--- config.mk ---
export PLATFORM = ihp-sg13g2
export DESIGN_NAME = temp_osc_measure_multi
export DESIGN_NICKNAME = d
export VERILOG_FILES = /design/src/rtl/temp_osc_pkg.sv /design/src/rtl/temp_osc_chan_sel.sv /design/src/rtl/temp_osc_measure_multi.sv
export SDC_FILE = /design/constraint.sdc
export NUM_CORES = 1
export LEC_CHECK = 0
export BUFFER_PORTS_ARGS = -buffer_cell sg13g2_buf_2
export CAP_MARGIN = 20
export CORE_MARGIN = 20
export CORE_UTILIZATION = 33
export DETAILED_ROUTE_END_ITERATION = 16
export GPL_TIMING_DRIVEN = 0
export PLACE_DENSITY = 0.53
export SETUP_SLACK_MARGIN = 0.5
export SLEW_MARGIN = 10
export SYNTH_ARGS = -nofsm -noshare
export SYNTH_HDL_FRONTEND = slang
export SYNTH_SLANG_ARGS = --single-unit
--- constraint.sdc ---
create_clock -name lfClk -period 2.45 [get_ports lfClk]
set_input_delay 0.1225 -clock lfClk [delete_from_list [all_inputs] [get_ports lfClk]]
set_output_delay 0.1225 -clock lfClk [all_outputs]
set_load 0.02 [all_outputs]
--- src/rtl/temp_osc_pkg.sv ---
// Shared types and helpers for the multi-channel temperature-oscillator measurer.
// Holds the FSM encoding, the fixed phase lengths and a next-set-bit search.
package temp_osc_pkg;

  typedef enum logic [2:0] {
    S_IDLE,
    S_CLEAR,
    S_RUN,
    S_STOP,
    S_CAPTURE,
    S_RESULT
  } state_t;

  localparam int STOP_CYCLES  = 2;
  localparam int CLEAR_CYCLES = 1;

  // Lowest set bit of mask strictly above idx; -1 when none. idx = -1 finds the lowest set bit.
  function automatic int next_set_above(input logic [7:0] mask, input int idx);
    int r;
    r = -1;
    for (int i = 7; i >= 0; i--) begin
      if (mask[i] && (i > idx)) r = i;
    end
    return r;
  endfunction

endpackage

--- src/rtl/temp_osc_chan_sel.sv ---
// Channel pointer logic: first/next enabled channel search plus one-hot oscillator controls.
// Latency: purely combinational. Backpressure: none, outputs follow the inputs directly.
module temp_osc_chan_sel
  import temp_osc_pkg::*;
#(
  parameter int NCH = 2,
  parameter int CHW = 1
) (
  input  logic [NCH-1:0] scan_mask,
  input  logic [NCH-1:0] lat_mask,
  input  logic [CHW-1:0] cur_ch,
  input  logic           pwr_en,
  input  logic           clr_en,
  output logic [CHW-1:0] first_ch,
  output logic           first_vld,
  output logic [CHW-1:0] nxt_ch,
  output logic           nxt_vld,
  output logic [NCH-1:0] pwrupOsc,
  output logic [NCH-1:0] oscCntClr
);

  int first_idx;
  int nxt_idx;

  always_comb begin
    first_idx = next_set_above(8'(scan_mask), -1);
    nxt_idx   = next_set_above(8'(lat_mask), int'(cur_ch));
    first_vld = (first_idx >= 0);
    nxt_vld   = (nxt_idx >= 0);
    first_ch  = CHW'(first_idx);
    nxt_ch    = CHW'(nxt_idx);
  end

  // pwr_en and clr_en come from mutually exclusive states, so the two vectors never overlap.
  always_comb begin
    pwrupOsc  = '0;
    oscCntClr = '0;
    for (int k = 0; k < NCH; k++) begin
      pwrupOsc[k]  = pwr_en && (int'(cur_ch) == k);
      oscCntClr[k] = clr_en && (int'(cur_ch) == k);
    end
  end

endmodule

--- src/rtl/temp_osc_measure_multi.sv ---
// Scans NCH temperature oscillators and reports the mean of 2^AVG_LOG2 windows each; TEMP_OSC_OFFSET_EN gives offset-binary output.
// Latency: 2^AVG_LOG2*(W+4)+1 lfClk cycles per enabled channel, W = latched window length.
// Backpressure: none; res_valid is a one-cycle pulse and start is only honoured in IDLE.
module temp_osc_measure_multi
  import temp_osc_pkg::*;
#(
  parameter int  WIDTH    = 10,
  parameter int  NCH      = 2,
  parameter int  WINW     = 4,
  parameter int  AVG_LOG2 = 2,
  localparam int CHW      = (NCH > 1) ? $clog2(NCH) : 1
) (
  input  logic                 lfClk,
  input  logic                 rst_n,
  input  logic                 start,
  input  logic [WINW-1:0]      win_len,
  input  logic [NCH-1:0]       ch_mask,
  input  logic [NCH*WIDTH-1:0] oscCnt,
  output logic [NCH-1:0]       oscCntClr,
  output logic [NCH-1:0]       pwrupOsc,
  output logic                 done,
  output logic                 res_valid,
  output logic [CHW-1:0]       res_ch,
  output logic [WIDTH-1:0]     cycles
);

  localparam int ACCW = WIDTH + AVG_LOG2;
  localparam int REPW = (AVG_LOG2 > 0) ? AVG_LOG2 : 1;
  localparam logic [REPW-1:0] REP_LAST = REPW'((1 << AVG_LOG2) - 1);

  state_t           state_q, state_d;
  logic [CHW-1:0]   ch_q;
  logic [NCH-1:0]   mask_q;
  logic [WINW-1:0]  win_q;
  logic [WINW-1:0]  tmr_q;
  logic [REPW-1:0]  rep_q;
  logic [ACCW-1:0]  acc_q;
  logic [ACCW-1:0]  acc_sum;
  logic [WIDTH-1:0] cnt_sel;
  logic [WIDTH-1:0] mean;
  logic [WIDTH-1:0] res_val;
  logic [CHW-1:0]   first_ch, nxt_ch;
  logic             first_vld, nxt_vld;
  logic             rep_last;

  temp_osc_chan_sel #(.NCH(NCH), .CHW(CHW)) u_chan_sel (
    .scan_mask (ch_mask),
    .lat_mask  (mask_q),
    .cur_ch    (ch_q),
    .pwr_en    (state_q == S_RUN),
    .clr_en    (state_q == S_CLEAR),
    .first_ch  (first_ch),
    .first_vld (first_vld),
    .nxt_ch    (nxt_ch),
    .nxt_vld   (nxt_vld),
    .pwrupOsc  (pwrupOsc),
    .oscCntClr (oscCntClr)
  );

  assign done     = (state_q == S_IDLE);
  assign rep_last = (rep_q == REP_LAST);
  assign cnt_sel  = oscCnt[ch_q*WIDTH +: WIDTH];
  assign acc_sum  = acc_q + ACCW'(cnt_sel);
  assign mean     = acc_sum[ACCW-1:AVG_LOG2];

`ifdef TEMP_OSC_OFFSET_EN
  assign res_val = {~mean[WIDTH-1], mean[WIDTH-2:0]};
`else
  assign res_val = mean;
`endif

  always_ff @(posedge lfClk or negedge rst_n) begin
    if (!rst_n) state_q <= S_IDLE;
    else        state_q <= state_d;
  end

  always_comb begin
    state_d = state_q;
    unique case (state_q)
      S_IDLE:    if (start && first_vld) state_d = S_CLEAR;
      S_CLEAR:   if (tmr_q == WINW'(CLEAR_CYCLES)) state_d = S_RUN;
      S_RUN:     if (tmr_q == win_q) state_d = S_STOP;
      S_STOP:    if (tmr_q == WINW'(STOP_CYCLES)) state_d = S_CAPTURE;
      S_CAPTURE: state_d = rep_last ? S_RESULT : S_CLEAR;
      S_RESULT:  state_d = nxt_vld ? S_CLEAR : S_IDLE;
      default:   state_d = S_IDLE;
    endcase
  end

  // The timer restarts at 1 on every state change, so it counts cycles spent in the current phase.
  always_ff @(posedge lfClk or negedge rst_n) begin
    if (!rst_n) begin
      tmr_q     <= '0;
      ch_q      <= '0;
      mask_q    <= '0;
      win_q     <= '0;
      rep_q     <= '0;
      acc_q     <= '0;
      res_valid <= 1'b0;
      res_ch    <= '0;
      cycles    <= '0;
    end else begin
      tmr_q     <= (state_d != state_q) ? WINW'(1) : tmr_q + WINW'(1);
      res_valid <= 1'b0;
      unique case (state_q)
        S_IDLE: begin
          if (start && first_vld) begin
            mask_q <= ch_mask;
            win_q  <= (win_len == '0) ? WINW'(1) : win_len;
            ch_q   <= first_ch;
            rep_q  <= '0;
            acc_q  <= '0;
          end
        end
        S_CAPTURE: begin
          acc_q <= acc_sum;
          if (!rep_last) begin
            rep_q <= rep_q + REPW'(1);
          end else begin
            cycles    <= res_val;
            res_ch    <= ch_q;
            res_valid <= 1'b1;
          end
        end
        S_RESULT: begin
          acc_q <= '0;
          rep_q <= '0;
          if (nxt_vld) ch_q <= nxt_ch;
        end
        default: ;
      endcase
    end
  end

endmodule

==> results of run 1 <==
## layout by cell type (no fill, tap or decap), types with 2 or more instances in the layout
| cell | netlist | layout |
|---|---|---|
| a21oi_2 | 1 | 2 |
| nand2b_1 | 9 | 9 |
| a22oi_1 | 8 | 8 |
| xnor2_1 | 12 | 12 |
| nand3_1 | 13 | 13 |
| buf_2 | 0 | 53 |
| nor3_1 | 11 | 9 |
| o21ai_1 | 28 | 28 |
| a21o_1 | 5 | 5 |
| dfrbpq_1 | 39 | 38 |
| nor2_2 | 2 | 3 |
| buf_1 | 11 | 59 |
| or4_1 | 5 | 5 |
| mux2_2 | 5 | 5 |
| buf_4 | 1 | 11 |
| nand2_1 | 21 | 20 |
| buf_8 | 0 | 4 |
| and2_1 | 16 | 16 |
| a221oi_1 | 4 | 4 |
| nor2_1 | 27 | 26 |
| mux2_1 | 12 | 12 |
| xor2_1 | 10 | 10 |
| a21oi_1 | 12 | 11 |
| inv_1 | 14 | 15 |
| nor3_2 | 0 | 2 |
| nor2b_1 | 8 | 8 |
## power by group through the flow
stage	clock [mW]	combinational, mW	sequential (mW)
after global placement	0	0.837	1.19
after CTS	0.295	1.01	1.18
final	0.283	1.09	1.18
after floorplan	0	0.664	1.18
after global routing	0.319	1.21	1.20
after detailed placement	0	0.878	1.19
## per-layer routing
layer   share of wire [%]  routed length (um)  global-route usage, %  vias to the layer above
Metal4                4.1                 409                 0.0380                        0
Metal3                 40                3980                   8.27                       73
Metal1                  -                   -                      -                     1257
Metal5                  0                   0                      0                        -
Metal2                 56                5640                   15.5                     1081
## registers in the layout (all words and copies together) (netlist names)
signal,cells
rep_q,2
tmr_q,4
res_valid,1
win_q,4
cycles,10
acc_q,12
state_q,3
mask_q,1
res_ch,1
ch_q,1
## timing repair
action | in CTS | in global routing
setup buffers | 38 | 5
setup endpoints to repair | 16 | 18
hold endpoints to repair | 0 | 0
resized for setup | 13 | 12
pin swaps | 20 | 25
## logic make-up (layout without fill, tap and decap cells)
family / Yosys count / after routing / share of synthesized area (%)
xor+xnor: 22 / 22 / 7.15
flops: 39 / 39 / 42.8
mux: 17 / 17 / 7.11
buf+inv: 27 / 143 / 4.83
compound gates: 58 / 58 / 13.1
simple gates: 124 / 124 / 25.0
## through the flow
| step | worst slack [ps] | power (mW) | std cells |
|---|---|---|---|
| 2_1_floorplan | 633 | 1.85 | 287 |
| 3_3_place_gp | 256 | 2.03 | 332 |
| 3_5_place_dp | -127 | 2.07 | 350 |
| 4_1_cts | 400 | 2.49 | 398 |
| 5_1_grt | 113 | 2.73 | 403 |
| 6_report | 262 | 2.56 | 403 |
## critical path, cell delays in order, from the launching register on
cell and delay [ps]:
dfrbpq_2 230, buf_1 90, mux2_2 180, a22oi_1 170, buf_2 130, buf_1 70, buf_2 70, buf_1 60
buf_1 60, buf_1 60, buf_2 70, buf_1 60, buf_1 60, buf_1 60, buf_1 60, buf_1 70
buf_1 60, buf_1 60, and2_1 90, xnor2_1 150, o21ai_1 90, a22oi_1 90, inv_1 40
## final cells by class
type | instances | area (sq um) | area share, %
Sequential cell | 39 | 1910 | 34.3
Multi-Input combinational cell | 221 | 2370 | 42.5
Buffer | 13 | 140 | 2.51
Clock buffer | 9 | 131 | 2.35
Timing Repair Buffer | 106 | 938 | 16.8
Inverter | 14 | 76.2 | 1.37
Clock inverter | 1 | 5.44 | 0.0977
## path summary, 6_finish.rpt
path                                         endpoint  slack [ps]
worst min-delay path             win_q[2]$_DFFE_PN0P_          90
worst max register to register   acc_q[2]$_DFFE_PN0P_         260
max in group asynchronous        win_q[3]$_DFFE_PN0P_        1850
worst max-delay path             acc_q[2]$_DFFE_PN0P_         260
min in group asynchronous          res_ch$_DFFE_PN0P_         250
worst min register to register  cycles[5]$_DFFE_PN0P_         290
==> qor.txt, run 1 <==
Die Ht - 156 um
WHS Path Cells - 2
Final ANT Viol Nets - 0
First-pass GRT wire length - 15400 um
Synthesis-to-layout area growth - 24.7%
Initial antenna violation count - 0
Synthesized instance count - 287
Initial Util - 33.9%
Max cap viols - 0
Design area - 5570 sq um
Final-report hold violation count - 0
Yosys top cell area share - 42.8%
Sw power - 770 uW
Power Internal - 1.79 mW
Pin count of the biggest net entering global routing - 9
Post-synth net total - 316
Post-synthesis cell area - 4470 sq um
Worst-path fanout max - 3
Syn avg cell area - 15.6 sq um
Required @ worst endpoint - 2570 ps
I/O Buffers - 45
Final Max Slew Viols - 0
Commonest cells in the synthesized netlist - dfrbpq_1 (39), o21ai_1 (28), nor2_1 (27)
Number of antenna diodes - 0
Final period util - 89.3%
Synthesis Warnings - 1
Setup tns final - 0 ps
Critical Path Source - ch_q$_DFFE_PN0P_
Clk pwr share - 11.1%
Worst VDD drop - 2970 uV
# Taps - 0
CTS Sinks - 39
Area of placed instances - 5010 sq um
Sequential power share - 46.3%
Total track usage - 5.72%
DRT Pass-1 Iters - 4
Combinational Power Share - 42.6%
HP Class - in2reg
Sw frac - 30.1%
Min Hold Slack - 89.3 ps
Via/cell ratio - 5.98
Synth area leaders - dfrbpq_1 (43%), o21ai_1 (5.7%), mux2_1 (4.9%), nor2_1 (4.4%), xnor2_1 (3.9%)
Reg2reg start - ch_q$_DFFE_PN0P_
Min cycle time layout - 2190 ps
Crit. End Element - flip-flop
Total global routing overflow - 0
# fillers - 851
Final Setup Violations - 0
Yosys reg bits - 39
Synth cell types - 36
Clk root buf - buf_4
Rows - 30
Core Util, Final - 42.3%
FF-to-FF path depth - 22
Final Wtd Congestion - 0.492
CTS tree - done
Clk_skew - 3.35 ps
# nets final - 433
Post-synthesis sequential area ratio - 42.8%
Worst EP arrival - 2310 ps
Die X - 156 um
Max-fanout violation count - 0
RSZ-0062 raised after global routing - yes
CTS Buffer Depth - 2
Share of layout cells above drive strength 1 - 21.8%
Core Area - 13200 sq um
HPWL Detailed - 7110 um
Pin slew with the least headroom to its limit - 394 ps
Die area - 24400 sq um
Ports - 46
Routed WL - 10000 um
Routed length per instance - 24.9 um
H-tree Lvls - 3
Vias in the first global route - 2413
Most frequent cell after synthesis - dfrbpq_1
Residual DRC count - 0
Slew headroom - 84.3%
Pleak - 497 nW
Yosys top cell by area - dfrbpq_1
Clock latency on the worst-skew pair - 230 ps
# hold bufs at CTS - 0
Min-delay src - win_len[2]
Fmax - 457 MHz
Initial DRC count - 143
Pwr Density - 459 nW/um^2
Status - completed
Vias - 2411
Clock buffer count from CTS - 9
Crit Path Category - reg2reg
CP startpoint kind - flip-flop
Top_reg_cell synth - dfrbpq_1
Clock transition at the registers of the reported paths - 40 ps
(Power assumes the default switching activity.)
==> inputs of run 2 (changes only) <==
--- a/config.mk
+++ b/config.mk
@@ -10,7 +10,6 @@
 export CORE_MARGIN = 20
 export CORE_UTILIZATION = 33
 export DETAILED_ROUTE_END_ITERATION = 16
-export GPL_TIMING_DRIVEN = 0
 export PLACE_DENSITY = 0.53
 export SETUP_SLACK_MARGIN = 0.5
 export SLEW_MARGIN = 10
==> run 2 against run 1 <==
Register-to-register slack improved by 320 ps. Combinational power decreased by 24%. Count of clock-buffer cells in the layout unchanged. Critical endpoint is now cycles[9]$_DFFE_PN0P_.
==> qor.txt, run 2 (synthesis results as in run 1) <==
Die Ht - 156 um
Worst EP arrival - 1960 ps
Clock transition at the registers of the reported paths - 40 ps
Ports - 46
Total global routing overflow - 0
Slew headroom - 84.1%
Residual DRC count - 0
Critical Path Source - ch_q$_DFFE_PN0P_
Required @ worst endpoint - 2550 ps
Worst R2R End - cycles[9]$_DFFE_PN0P_
Clk_skew - 5.32 ps
Final-report hold violation count - 0
Crit. End Element - flip-flop
Crit Path Category - reg2reg
Wl on Metal2 - 4900 um
Biggest regs - acc_q x12, cycles x10
Via/cell ratio - 5.80
Setup tns final - 0 ps
Share of layout cells above drive strength 1 - 21.1%
Total track usage - 4.95%
Clock latency on the worst-skew pair - 220 ps
Area of the multi-input gates - 2370 sq um
WL Metal3 - 3490 um
# nets final - 390
CTS Sinks - 39
Number of antenna diodes - 0
Final ANT Viol Nets - 0
Final period util - 76.2%
Die X - 156 um
Max FFs per register - 12
Rows - 30
Core Area - 13200 sq um
I/O Buffers - 45
Pin count of the biggest net entering global routing - 9
Routed length per instance - 23.7 um
Reg2reg start - ch_q$_DFFE_PN0P_
DRT Pass-1 Iters - 4
Min cycle time layout - 1870 ps
# fillers - 867
Final Total Pwr - 2.33 mW
Max cap viols - 0
# hold bufs at CTS - 0
FF-to-FF path depth - 11
Most frequent cells in the layout - buf_2 (46), dfrbpq_1 (37), buf_1 (29), o21ai_1 (28), nor2_1 (26)
Initial antenna violation count - 0
Area of placed instances - 4880 sq um
Final Max Slew Viols - 0
Fmax - 536 MHz
Vias in the first global route - 2225
Initial DRC count - 93
Clk root buf - buf_4
Register Area - 1910 sq um
Vias - 2089
Pin slew with the least headroom to its limit - 398 ps
CTS tree - done
HPWL Detailed - 6690 um
Reg with most FFs - acc_q
First-pass GRT wire length - 13700 um
Design area - 5140 sq um
# Taps - 0
Status - completed
Final Setup Violations - 0
CP startpoint kind - flip-flop
Die area - 24400 sq um
Initial Util - 33.9%
Final Wtd Congestion - 0.501
Worst-path fanout max - 8
Routed WL - 8540 um
R2R setup slack - 580 ps
Routed wl Metal4 - 154 um
CTS Buffer Depth - 2
Pleak - 520 nW
Worst Setup EP - cycles[9]$_DFFE_PN0P_
Commonest non-fill, non-tap cell in the layout - buf_2
Synthesis-to-layout area growth - 15.1%
HP Class - in2async
Clock buffer count from CTS - 9
RSZ-0062 raised after global routing - yes
Worst VDD drop - 5040 uV
Pwr Density - 453 nW/um^2
Max-fanout violation count - 0
H-tree Lvls - 3
==> run 2: cell count changes in the layout (fill, tap and decap cells not counted), sizes merged <==
cell  previous run  this run
buf            128        85
==> run 2: stage by stage <==
stage | cells | hold WS, ps | worst slack (ps) | util (%)
3_5_place_dp | 339 | 275 | 280 | 37.1
6_report | 360 | 90.5 | 583 | 39.0
5_1_grt | 360 | 67.9 | 426 | 39.0
4_1_cts | 355 | 79.3 | 513 | 38.6
2_1_floorplan | 287 | 220 | 633 | -
3_3_place_gp | 339 | 272 | 367 | 37.1
==> run 2: how the worst min path moves through the flow <==
| stage | start | to |
|---|---|---|
| 2_1_floorplan | rst_n | acc_q[0]$_DFFE_PN0P_ |
| 3_3_place_gp | cycles[3]$_DFFE_PN0P_ | cycles[3]$_DFFE_PN0P_ |
| 3_5_place_dp | cycles[5]$_DFFE_PN0P_ | cycles[5]$_DFFE_PN0P_ |
| 4_1_cts | rst_n | cycles[3]$_DFFE_PN0P_ |
| 5_1_grt | rst_n | cycles[4]$_DFFE_PN0P_ |
| 6_report | rst_n | cycles[5]$_DFFE_PN0P_ |
==> run 2: critical path: stages (launching register included) <==
cell	delay [ps]
dfrbpq_2	220
mux2_1	190
a22oi_1	150
a21oi_2	100
o21ai_1	100
a221oi_1	110
a221oi_1	290
nor3_2	110
nor4_2	160
buf_4	140
or4_1	90
nand3_1	70
==> run 2: cell type report <==
type | instances | share of cell area, %
Multi-Input combinational cell | 221 | 46.1
Inverter | 14 | 1.48
Clock buffer | 9 | 2.54
Timing Repair Buffer | 76 | 12.5
Sequential cell | 39 | 37.2
Clock inverter | 1 | 0.106
==> run 2: power by group <==
| part | internal, mW | switching, mW |
|---|---|---|
| logic | 0.394 | 0.437 |
| clock network | 0.136 | 0.145 |
| registers | 1.10 | 0.118 |
| total | 1.63 | 0.700 |
==> run 2: repair_timing <==
action	CTS	global route
setup endpoints to repair	7	10
gates resized for setup	3	6
setup buffers	6	5
hold endpoints to repair	0	0
pin swaps	3	20
==> run 2: per-layer routing <==
metal	share of wire (%)	GRT usage (%)
Metal5	0	0
Metal2	57	13.3
Metal4	1.8	0
Metal3	41	7.24
==> inputs of run 3 (changes only) <==
--- a/config.mk
+++ b/config.mk
@@ -5,12 +5,13 @@
 export SDC_FILE = /design/constraint.sdc
 export NUM_CORES = 1
 export LEC_CHECK = 0
+export ABC_AREA = 1
 export BUFFER_PORTS_ARGS = -buffer_cell sg13g2_buf_2
 export CAP_MARGIN = 20
 export CORE_MARGIN = 20
 export CORE_UTILIZATION = 33
 export DETAILED_ROUTE_END_ITERATION = 16
-export PLACE_DENSITY = 0.53
+export PLACE_DENSITY = 0.55
 export SETUP_SLACK_MARGIN = 0.5
 export SLEW_MARGIN = 10
 export SYNTH_ARGS = -nofsm -noshare
==> constraint.sdc (replaced) <==
create_clock -name lfClk -period 1.5 [get_ports lfClk]
set_input_delay 0.075 -clock lfClk [delete_from_list [all_inputs] [get_ports lfClk]]
set_output_delay 0.075 -clock lfClk [all_outputs]
set_load 0.02 [all_outputs]
==> run 3 against run 2 <==
Total power up 56%. Sequential share of layout area up 0.52 points. Clock skew about the same. Design area down 1.3%. Combinational power up 53%. Core utilization up 5.2 points. Clock power up 79%. Die area down 9.0%. Largest cell class is now flip-flops and latches. Largest power group unchanged.
==> qor.txt, run 3 <==
Clock buffer count from CTS - 9
Reg with most FFs - acc_q
Residual DRC count - 0
Initial Util - 34.2%
Pin count of the biggest net entering global routing - 9
Initial antenna violation count - 0
HP Class - in2async
Final-report hold violation count - 0
Most used cell, CP - nand2_2
CTS Sinks - 39
Pleak - 418 nW
Crit. End Element - flip-flop
Synthesis-to-layout area growth - 29.2%
Final Max Slew Viols - 0
Min Hold Slack - 46.8 ps
Crit Path Category - reg2reg
Commonest cells in the synthesized netlist - nand2_1 (50), dfrbpq_1 (39), inv_1 (25)
Top layer in use - Metal4
Syn avg cell area - 15.5 sq um
Wl on Metal2 - 4290 um
R2R setup slack - 8 ps
Synth cell types - 27
First-pass GRT wire length - 11900 um
Final cell count without fillers - 376
Post-synthesis cell area - 3930 sq um
Total track usage - 4.88%
Total global routing overflow - 0
Synth area leaders - dfrbpq_1 (49%), nand2_1 (9.2%), mux2_1 (6.9%), o21ai_1 (4.6%), nor2_1 (3.9%)
RSZ-0062 raised after global routing - yes
Critical Path Source - ch_q$_DFFE_PN0P_
Final period util - 99.5%
CP startpoint kind - flip-flop
Worst EP arrival - 1600 ps
Core Util, Final - 44.2%
CTS tree - done
Vias in the first global route - 1977
Yosys top cell by area - dfrbpq_1
Initial DRC count - 92
Register Area - 1920 sq um
Commonest non-fill, non-tap cell in the layout - buf_2
Area of the multi-input gates - 1840 sq um
Cells after DPL - 317
Top_reg_cell synth - dfrbpq_1
Final ANT Viol Nets - 0
Yosys top cell area share - 48.6%
WL Metal3 - 3600 um
# nets final - 400
Clock latency on the worst-skew pair - 220 ps
Biggest regs - acc_q x12, cycles x10
Post-synth net total - 282
Fmax - 670 MHz
Core Area - 11500 sq um
Via/cell ratio - 5.22
Die Ht - 149 um
Most frequent cell after synthesis - nand2_1
Worst Setup EP - cycles[8]$_DFFE_PN0P_
Synthesized instance count - 253
Vias - 1962
CP max stage delay - 240 ps
# fillers - 746
Share of layout cells above drive strength 1 - 27.4%
Routed length per instance - 21.4 um
Post-synthesis sequential area ratio - 48.6%
Number of antenna diodes - 0
HPWL Detailed - 5900 um
Pwr Density - 716 nW/um^2
Worst-path fanout max - 7
Max cap viols - 0
# Taps - 0
Clk_skew - 5.52 ps
DRT Pass-1 Iters - 4
Reg2reg start - ch_q$_DFFE_PN0P_
Setup tns final - 0 ps
Ports - 46
Clock transition at the registers of the reported paths - 40 ps
Slew headroom - 90.6%
Required @ worst endpoint - 1600 ps
H-tree Lvls - 3
Yosys reg bits - 39
Routed WL - 8050 um
Min cycle time layout - 1490 ps
Pin slew with the least headroom to its limit - 235 ps
Routed wl Metal4 - 154 um
Most frequent cells in the layout - buf_2 (58), buf_1 (54), nand2_1 (43), dfrbpq_1 (36), inv_1 (22)
FF-to-FF path depth - 18
Worst VDD drop - 15400 uV
Die X - 149 um
Die area - 22200 sq um
Final Setup Violations - 0
I/O Buffers - 45
Synthesis Warnings - 1
Clk root buf - buf_4
CTS Buffer Depth - 2
Worst path cell trace - nand2_2 -> nand2_2 -> nand2_2 -> o21ai_1 -> nand2_1 -> nand2_2 -> nand2_2 -> nand2_2 -> nand2_2 -> nand2_2 -> nand2_2 -> nand2_2 -> nand3_1 -> nand3_1 -> nand2_1 -> nand2_2 -> nand3_1 -> nand2_1
Worst R2R End - cycles[8]$_DFFE_PN0P_
Final Wtd Congestion - 0.515
Max-fanout violation count - 0
Status - completed
Max FFs per register - 12
Rows - 28
Crit-path slowest cell - dfrbpq_2
run 3: worst min-delay path by stage:
stage	depth (start not counted)	endpoint	start	slack, ps
5_1_grt	2	mask_q[1]$_DFFE_PN0P_	ch_mask[1]	20
3_5_place_dp	3	win_q[3]$_DFFE_PN0P_	win_len[3]	250
3_3_place_gp	3	win_q[3]$_DFFE_PN0P_	win_len[3]	250
2_1_floorplan	0	acc_q[0]$_DFFE_PN0P_	rst_n	170
6_report	1	tmr_q[3]$_DFF_PN0_	rst_n	50
4_1_cts	3	win_q[3]$_DFFE_PN0P_	win_len[3]	7
run 3: report_power, final:
part / internal (mW) / total [mW] / switching [mW]
clock network: 0.267 / 0.506 / 0.239
logic: 0.630 / 1.27 / 0.636
registers: 1.73 / 1.86 / 0.126
run 3: through the flow:
step                      power [mW]  setup WS (ps)  cell area, sq um
after floorplan                 2.61           84.7              3940
after global placement          2.86          -5.99              4450
after detailed placement        2.88          -33.6              4450
after CTS                       3.58           27.7              4910
after global routing            3.84           -138              5070
final                           3.63           7.98              5070
run 3: layout make-up:
class,count,area share [%]
flip-flops and latches,39,37.8
multi-input cells,183,36.3
repair buffers,111,19.1
clock buffers,15,3.43
inverters,27,3.32
clock inverters,1,0.107
run 3: logic make-up after synthesis:
logic type | after synthesis | share of synthesized area [%]
compound gates | 33 | 7.71
xor+xnor | 16 | 5.91
buf+inv | 31 | 5.68
flops | 39 | 48.6
mux | 15 | 6.93
simple gates | 119 | 25.1
run 3: routing by layer:
metal,GRT usage (%),vias to the layer above
Metal3,8.38,32
Metal1,-,1092
Metal2,11.4,838
Metal4,0.0845,0
Metal5,0,-
run 3: worst max-delay path, delay by kind of cell, from the launching register on:
family,cells,cell delay (ps)
AO/OA/AOI/OAI,1,110
AND/OR/NAND/NOR,17,1050
flip-flops,1,240
run 3: what timing repair did:
item                                    CTS  global route
setup buffers                            28            14
hold buffers                              0             1
endpoints found under the setup margin   38            40
gates resized for setup                  22            16
endpoints found under the hold margin     0             1
pin swaps                                12            19
